$ cat src/rtl/mips_muldiv_if.sv
// Bus interface between the pipeline and the MIPS multiply/divide unit.
// The master side issues operations and HI/LO moves. The slave side (the unit) returns HI/LO and status.
interface mips_muldiv_if;
    logic        start;
    logic [1:0]  op;
    logic [31:0] operand_a;
    logic [31:0] operand_b;
    logic        signal_mthi;
    logic        signal_mtlo;
    logic [31:0] mt_data;
    logic [31:0] hi;
    logic [31:0] lo;
    logic        busy;
    logic        done;
    logic        div_by_zero;

    modport master (
        output start, op, operand_a, operand_b, signal_mthi, signal_mtlo, mt_data,
        input  hi, lo, busy, done, div_by_zero
    );

    modport slave (
        input  start, op, operand_a, operand_b, signal_mthi, signal_mtlo, mt_data,
        output hi, lo, busy, done, div_by_zero
    );
endinterface

$ cat src/rtl/mips_muldiv.sv
// MIPS HI/LO multiply/divide unit. It runs MULT, MULTU, DIV and DIVU iteratively, one bit per cycle.
// Multiply uses shift-add and divide uses restoring shift-subtract. Both work on operand magnitudes.
// A single sign-fix cycle corrects the result and writes it to HI/LO.
// op encoding: bit 1 selects divide, bit 0 selects unsigned.
module mips_muldiv (
    input  logic         clk,
    input  logic         rst,
    mips_muldiv_if.slave bus
);
    typedef enum logic [1:0] {
        S_IDLE,
        S_CALC,
        S_FIX
    } state_t;

    state_t      r_state;
    logic [1:0]  r_op;
    logic        r_sign_a;
    logic        r_sign_b;
    logic        r_dbz;
    logic [31:0] r_operand;   // multiplicand magnitude or divisor magnitude
    logic [63:0] r_acc;       // mul: {partial product, multiplier}; div: {remainder, dividend/quotient}
    logic [5:0]  r_cnt;
    logic [31:0] r_hi;
    logic [31:0] r_lo;
    logic        r_busy;
    logic        r_done;
    logic        r_div_by_zero;

    // Operand capture at acceptance. Only signed ops take magnitudes.
    logic        w_op_signed;
    logic        w_a_neg;
    logic        w_b_neg;
    logic [31:0] w_abs_a;
    logic [31:0] w_abs_b;
    logic        w_start_dbz;

    assign w_op_signed = ~bus.op[0];
    assign w_a_neg     = w_op_signed & bus.operand_a[31];
    assign w_b_neg     = w_op_signed & bus.operand_b[31];
    assign w_abs_a     = w_a_neg ? (32'd0 - bus.operand_a) : bus.operand_a;
    assign w_abs_b     = w_b_neg ? (32'd0 - bus.operand_b) : bus.operand_b;
    assign w_start_dbz = bus.op[1] & (bus.operand_b == 32'd0);

    // One shift-add multiply step. The 33-bit sum keeps the carry, which shifts into the top bit.
    logic [32:0] w_mul_sum;
    logic [63:0] w_mul_next;

    assign w_mul_sum  = {1'b0, r_acc[63:32]} + (r_acc[0] ? {1'b0, r_operand} : 33'd0);
    assign w_mul_next = {w_mul_sum, r_acc[31:1]};

    // One restoring divide step. Bring in the next dividend bit, then trial-subtract.
    // The quotient bit is 1 when no borrow occurs.
    logic [32:0] w_div_shift;
    logic [32:0] w_div_diff;
    logic [63:0] w_div_next;

    assign w_div_shift = {r_acc[63:32], r_acc[31]};
    assign w_div_diff  = w_div_shift - {1'b0, r_operand};
    assign w_div_next  = w_div_diff[32] ? {w_div_shift[31:0], r_acc[30:0], 1'b0}
                                        : {w_div_diff[31:0],  r_acc[30:0], 1'b1};

    // Sign correction. Sign bits are latched as 0 for unsigned ops, so no op check is needed here.
    // Quotient and product take sign_a ^ sign_b. The remainder takes sign_a (truncation toward zero).
    logic        w_neg_res;
    logic [63:0] w_product;
    logic [31:0] w_quot;
    logic [31:0] w_rem;

    assign w_neg_res = r_sign_a ^ r_sign_b;
    assign w_product = w_neg_res ? (64'd0 - r_acc) : r_acc;
    assign w_quot    = w_neg_res ? (32'd0 - r_acc[31:0]) : r_acc[31:0];
    assign w_rem     = r_sign_a ? (32'd0 - r_acc[63:32]) : r_acc[63:32];

    // Control FSM with registered outputs: accept, iterate 32 times, then fix sign and write HI/LO.
    // NOTE: every register here uses non-blocking assignment, so all next-state terms read pre-edge values.
    always_ff @(posedge clk or posedge rst) begin
        if (rst) begin
            r_state       <= S_IDLE;
            r_op          <= 2'b00;
            r_sign_a      <= 1'b0;
            r_sign_b      <= 1'b0;
            r_dbz         <= 1'b0;
            r_operand     <= 32'd0;
            r_acc         <= 64'd0;
            r_cnt         <= 6'd0;
            r_hi          <= 32'd0;
            r_lo          <= 32'd0;
            r_busy        <= 1'b0;
            r_done        <= 1'b0;
            r_div_by_zero <= 1'b0;
        end else begin
            r_done        <= 1'b0;
            r_div_by_zero <= 1'b0;
            case (r_state)
                S_IDLE: begin
                    if (bus.start) begin
                        // start wins over a simultaneous HI/LO move
                        r_op      <= bus.op;
                        r_sign_a  <= w_a_neg;
                        r_sign_b  <= w_b_neg;
                        r_operand <= w_abs_b;
                        r_cnt     <= 6'd0;
                        r_busy    <= 1'b1;
                        r_dbz     <= w_start_dbz;
                        if (w_start_dbz) begin
                            // Divide by zero: the fixed result is staged now, and CALC is skipped.
                            r_acc   <= {bus.operand_a, 32'hFFFF_FFFF};
                            r_state <= S_FIX;
                        end else begin
                            r_acc   <= {32'd0, w_abs_a};
                            r_state <= S_CALC;
                        end
                    end else begin
                        if (bus.signal_mthi) r_hi <= bus.mt_data;
                        if (bus.signal_mtlo) r_lo <= bus.mt_data;
                    end
                end
                S_CALC: begin
                    r_acc <= r_op[1] ? w_div_next : w_mul_next;
                    r_cnt <= r_cnt + 6'd1;
                    if (r_cnt == 6'd31) r_state <= S_FIX;
                end
                S_FIX: begin
                    if (r_dbz) begin
                        {r_hi, r_lo} <= r_acc;
                    end else if (r_op[1]) begin
                        r_hi <= w_rem;
                        r_lo <= w_quot;
                    end else begin
                        {r_hi, r_lo} <= w_product;
                    end
                    r_done        <= 1'b1;
                    r_div_by_zero <= r_dbz;
                    r_busy        <= 1'b0;
                    r_state       <= S_IDLE;
                end
                default: r_state <= S_IDLE;
            endcase
        end
    end

    assign bus.hi          = r_hi;
    assign bus.lo          = r_lo;
    assign bus.busy        = r_busy;
    assign bus.done        = r_done;
    assign bus.div_by_zero = r_div_by_zero;
endmodule

$ cat src/flat_wrapper.sv
// flat-port wrapper written by rule: the top's interface ports become plain ports
module mips_muldiv_flat 
  (clk, rst, bus_start, bus_op, bus_operand_a, bus_operand_b, bus_signal_mthi, bus_signal_mtlo, bus_mt_data, bus_hi, bus_lo, bus_busy, bus_done, bus_div_by_zero);
  mips_muldiv_if bus_i ();
  input  logic clk;
  input  logic rst;
  input wire logic [$bits(bus_i.start)-1:0] bus_start;
  input wire logic [$bits(bus_i.op)-1:0] bus_op;
  input wire logic [$bits(bus_i.operand_a)-1:0] bus_operand_a;
  input wire logic [$bits(bus_i.operand_b)-1:0] bus_operand_b;
  input wire logic [$bits(bus_i.signal_mthi)-1:0] bus_signal_mthi;
  input wire logic [$bits(bus_i.signal_mtlo)-1:0] bus_signal_mtlo;
  input wire logic [$bits(bus_i.mt_data)-1:0] bus_mt_data;
  output wire logic [$bits(bus_i.hi)-1:0] bus_hi;
  output wire logic [$bits(bus_i.lo)-1:0] bus_lo;
  output wire logic [$bits(bus_i.busy)-1:0] bus_busy;
  output wire logic [$bits(bus_i.done)-1:0] bus_done;
  output wire logic [$bits(bus_i.div_by_zero)-1:0] bus_div_by_zero;
  assign bus_i.start = bus_start;
  assign bus_i.op = bus_op;
  assign bus_i.operand_a = bus_operand_a;
  assign bus_i.operand_b = bus_operand_b;
  assign bus_i.signal_mthi = bus_signal_mthi;
  assign bus_i.signal_mtlo = bus_signal_mtlo;
  assign bus_i.mt_data = bus_mt_data;
  assign bus_hi = bus_i.hi;
  assign bus_lo = bus_i.lo;
  assign bus_busy = bus_i.busy;
  assign bus_done = bus_i.done;
  assign bus_div_by_zero = bus_i.div_by_zero;
  mips_muldiv u_core (.clk(clk), .rst(rst), .bus(bus_i));
endmodule
$ cat config.mk
export PLATFORM = ihp-sg13g2
export DESIGN_NAME = mips_muldiv_flat
export DESIGN_NICKNAME = d
export VERILOG_FILES = /design/src/rtl/mips_muldiv_if.sv /design/src/rtl/mips_muldiv.sv /design/src/flat_wrapper.sv
export SDC_FILE = /design/constraint.sdc
export NUM_CORES = 1
export LEC_CHECK = 0
export BUFFER_PORTS_ARGS = -buffer_cell sg13g2_buf_2
export CORE_MARGIN = 18
export CORE_UTILIZATION = 45
export DETAILED_ROUTE_END_ITERATION = 16
export PLACE_DENSITY = 0.72
export SYNTH_ARGS = -nofsm -noshare
export SYNTH_HDL_FRONTEND = slang
export SYNTH_SLANG_ARGS = --single-unit
$ cat constraint.sdc
create_clock -name clk -period 3.1 [get_ports clk]
set_input_delay 0 -clock clk [delete_from_list [all_inputs] [get_ports clk]]
set_output_delay 0 -clock clk [all_outputs]
set_load 0.05 [all_outputs]
======== Yosys cells after proc, flatten, opt, wreduce, memory -nomap -nowiden ========
Cells that the tools add are included.
W data, S select, Z words.
storage, ports and cells
  register bits after elaboration ......... 176
  input bits .............................. 103
  output and inout port bits .............. 67
operators by class
  $add $sub $neg .......................... 8
  equality and inequality tests ........... 8
  mux-type cells .......................... 31
  bitwise operators ....................... 5
  reductions and logical operators ........ 10
operators by type and width
  cell                     number
  $mux W32                 13
  $mux W64                 5
  $pmux W32 S2             2
  $pmux W64 S2             1
  $sub A1 B32 Y32 const A  4
  $sub A1 B64 Y64 const A  1
  $add A32 B33 Y33         1
  $sub A33 B32 Y33         1
  $logic_not A32 Y1        1
  $pmux W6 S2              1
  $ne A2 B2 Y1 const B     4
  $reduce_and A2 Y1        4
  $add A6 B1 Y6 const B    1
  $eq A6 B5 Y1 const B     1
  $mux W2                  3
  $mux W6                  1
  $reduce_and A3 Y1        2
  $pmux W2 S2              1
  $reduce_bool A2 Y1       2
  $and A1 B1 Y1            3
  $mux W1                  3
  $eq A2 B1 Y1 const B     1
  $eq A2 B2 Y1 const B     1
  $logic_not A2 Y1         1
  other kinds (4)          4

======== Logic depth before layout (Yosys ltp) ========
  word-level depth ........................ 6
  gate-level depth with buffers ........... 22

======== Worst setup path after synthesis ========
OpenSTA, ideal clock, no wires.
  path type ............................... flip-flop to flip-flop
  start point ............................. register u_core.r_operand[1]
  end point ............................... register u_core.r_acc[45]
  library setup time ...................... 0.119 ns
  arrival ................................. 2.412 ns
  data required time ...................... 2.981 ns
  path slack .............................. 0.569 ns
  cell stages (with the launch flop) ...... 22
  path buffers ............................ 6
  path through ............................ dfrbpq_1 > buf_4 > nand2b_1 > a21oi_1 > a221oi_1 > buf_2 > a221oi_1 > nand4_1 > nand4_1 > and4_1 > a221oi_1 > buf_4 > or3_1 > buf_2 > a21oi_1 > nor4_1 > buf_4 > nor2_1 > buf_4 > mux2_1 > a221oi_1 > mux2_1
on the way
  cells in the longest elaborated chain, start to end .. 4
ends and longest elaborated chain
  element                                       line                                  source
  start, declared                               mips_muldiv.sv:21                     logic [31:0] r_operand;
  start signal, assigned                        mips_muldiv.sv:102                    r_operand <= w_abs_b;
  $mux W32 or $sub A33 B32 Y33 (tied branches)  mips_muldiv.sv:49, mips_muldiv.sv:59
  $add A32 B33 Y33 or $mux W64 (tied branches)  mips_muldiv.sv:49, mips_muldiv.sv:60
  $mux W64 (*)                                  mips_muldiv.sv:120                    r_acc <= r_op[1] ? w_div_next : w_mul_next;
  $pmux W64 S2 (*)                              mips_muldiv.sv:95                     case (r_state)
  end signal, assigned                          mips_muldiv.sv:108                    r_acc <= {bus.operand_a, 32'hFFFF_FFFF};
  end signal, assigned                          mips_muldiv.sv:111                    r_acc <= {32'd0, w_abs_a};
  end signal, assigned                          mips_muldiv.sv:120
  end, declared                                 mips_muldiv.sv:22                     logic [63:0] r_acc;
Mark *: on every way between the ends. The rest lies on a longest branch, timed or not.
A chain may end at the register's enable or synchronous reset.

======== Worst setup path after layout ========
  start point ............................. register u_core.r_acc[0]
  end point ............................... register u_core.r_acc[62]
on the way
  cells in the longest elaborated chain, start to end .. 4
ends and longest elaborated chain
  element           line                source
  $mux W32          mips_muldiv.sv:49   assign w_mul_sum = {1'b0, r_acc[63:32]} + (r_acc[0] ? {1'b0, r_operand} : 33'd0);
  $add A32 B33 Y33  mips_muldiv.sv:49
  $mux W64          mips_muldiv.sv:120
  $pmux W64 S2      mips_muldiv.sv:95
Every way passes these cells.

==> flow_summary.yaml <==
floorplan:
  start_util_pct: 45.3
  die-area_mm2: 0.0845
  die_h_um: 291
  fp-row-count: 67
  die_w_um: 291
  core-area_mm2: 0.0644
  io_pins: 170
  taps: 0
final_layout:
  design_area_mm2: 0.0345
  final_nets: 2782
  syn2layout_area_growth_pct: 18.3
  fin_util_pct: 53.6
  drive_gt1_share_pct: 10.6
  antennaDiodeCount: 0
  fill_cells: 3675
  seq_area_mm2: 0.00857
  multiInputGateArea_mm2: 0.0178
detailed_routing:
  ant_nets: 0
  dr_total_vias: 17700
  metal3_wirelength_um: 37700
  wl_metal2_um: 35100
  wl_per_cell_um: 29.1
  drt-pass1-iter-count: 5
  top_layer_used: "Metal5"
  drc: 0
  vias_per_cell: 6.57
  wl_metal4_um: 5520
  wirelength_um: 78300
  drt_iter0_markers: 1390
clock_network:
  cts_sinks: 175
  clk_latency_ps: 380
  cts-root-buf: "buf_8"
  cts_tree: "done"
  cts.reportedPaths.clkPinSlew_ps: 30
  clock_path_buffers: 3
  numCtsBuffers: 49
  cts_htree_levels: 5
flow_run:
  maxCapViolCount: 0
worst_setup_path:
  reg2reg_to: "u_core.r_acc[62]"
  critPathMaxFanout: 8
  critPathKind: "reg -> reg"
  r2r-start: "u_core.r_acc[0]"
  critical_path_arrival_ps: 3230
  r2r_slack_ps: 120
  required_ps: 3350
  reg2regPathDepth: 18
  end_kind: "flip-flop"
  start_kind: "flip-flop"
yosys:
  yosysMostFrequentCell: "o21ai_1"
  synth_seq_area_share_pct: 29.4
  netlist.area_leader.share_pct: 29.4
  synth_nets: 2391
  ys_ff_latch: 175
  netlist_top_cells_count: "o21ai_1, nand2_1, buf_1"
  syn_avg_cell_area_um2: 12.8
  synthTopCellsByArea: "dfrbpq_1, o21ai_1, xnor2_1"
  ys_types: 37
  synthesis.area_mm2: 0.0292
  yosys.area.top_type: "dfrbpq_1"
  yosysWarnings: 1
  synth-main-ff-cell: "dfrbpq_1"
  syn_inst: 2288
sta:
  fin_crit_ps: 2980
  setup_viol: 0
  fin_setup_tns_ps: 0
  fmax_ghz: 0.336
  min_period_over_period_pct: 96.1
  report.final.slew_viol_count: 0
  final_hold_viol_count: 0
  worstMarginPinSlew_ps: 508
  drv_fanout: 1
  fin_skew_ps: 12.5
  slew_headroom_pct: 79.7
worst_hold_path:
  holdPathStages: 4
  hold_class: "in -> reg"
  min_to: "u_core.r_acc[61]"
  hp-start: "bus_operand_a[29]"
place:
  port-buffer-count: 169
  place_congestion: 0.527
  placedInstanceArea_mm2: 0.0308
  hpwl_um: 63200
grt:
  first_global_vias: 17000
  grt-ovfl-total: 0
  grt_usage_pct: 11.7
  grt_max_degree: 17
  grt_pass1_wl_um: 117000
  antenna_found_initial: 0
status:
  failed_checks: "max-fanout violations"
  outcome: "finished with violations"
power:
  powerDensity_mw_per_mm2: 255
  ir_drop_uv: 9860
  leakagePower_nw: 2080
  p_total_w: 0.00880
critical path, cell delays in order (launching register included):
cell      delay, ps
dfrbpq_1        200
buf_1           180
buf_2           180
buf_2           120
buf_1           180
buf_1           190
nand3_1         130
nand3_1          90
nand2b_1        100
nor4_1           50
o21ai_1          60
nand4_1         290
a21oi_1         230
a22oi_1         120
nor3_1          230
nand3b_1        130
nand4_1         130
xor2_1          140
o21ai_1         100
how the worst max path moves through the flow:
stage,startpoint,end,cells past startpoint
final,u_core.r_acc[0],u_core.r_acc[62],18
after global routing,u_core.r_acc[39],u_core.r_acc[57],20
after CTS,u_core.r_acc[32],u_core.r_acc[47],21
after detailed placement,u_core.r_acc[32],u_core.r_acc[47],21
after global placement,bus_operand_b[0],u_core.r_acc[37],17
after floorplan,u_core.r_operand[1],u_core.r_acc[45],21
kinds of logic after synthesis:
kind of cell	synth area share, %
AOI/OAI and AO/OA	20.5
xor gates and xnor gates	11.8
buffers and inverters	9.84
DFF	29.4
muxes	3.17
and+or+nand+nor	25.4
state kept, by name, indices dropped and copies added (netlist names):
name	cells
u_core.bus.busy	1
u_core.bus.div_by_zero	1
u_core.bus.done	1
u_core.bus.hi	32
u_core.bus.lo	32
u_core.r_acc	64
u_core.r_cnt	6
u_core.r_dbz	1
u_core.r_op	1
u_core.r_operand	32
u_core.r_sign_a	1
u_core.r_sign_b	1
u_core.r_state	2
repair_timing:
item | in CTS | in global routing
setup buffers | 0 | 25
endpoints found under the setup margin | 0 | 55
hold buffers | 113 | 0
endpoints found under the hold margin | 148 | 0
resized for setup | 0 | 11
per-stage QoR:
stage / std cells / worst slack (ps) / hold slack [ps]
floorplan: 2288 / 569 / 95.6
global placement: 2490 / 186 / 183
detailed placement: 2490 / 105 / 189
CTS: 2667 / 92.2 / 2.62
global route: 2692 / -70.2 / 21.1
finish: 2692 / 119 / 27.2
layout make-up:
class	instances	share of cell area, %
repair buffers	632	17.7
clock buffers	49	4.36
flip-flops and latches	175	24.8
multi-input cells	1740	51.5
clock inverters	15	0.236
inverters	81	1.32
cell usage in the layout, fill, tap and decap left out, types with 9 or more instances in the layout:
cell type / n
a21oi_1: 156
buf_16: 16
dfrbpq_1: 175
nand4_1: 24
nor3_1: 62
buf_1: 314
a21o_1: 41
nand2_1: 251
xor2_1: 69
or2_1: 24
nand3b_1: 9
and2_1: 26
nand2b_1: 67
dlygate4sd3_1: 113
nand3_1: 65
xnor2_1: 168
buf_2: 191
o21ai_1: 298
a221oi_1: 51
nor4_2: 12
buf_8: 40
inv_1: 92
nor2b_1: 30
mux2_1: 51
nor4_1: 28
and3_1: 32
a22oi_1: 47
nor2_1: 194
where the power goes:
part / switching [W] / internal, W
registers: 0.000269 / 0.00330
logic: 0.00172 / 0.00115
clock network: 0.000802 / 0.00155
total: 0.00279 / 0.00600
layer usage:
metal	up-vias	global-route usage (%)
Metal1	8661	-
Metal3	841	19.9
Metal2	8165	27.1
Metal5	-	0
Metal4	7	0.650
Power figures use the tool's default switching activity.
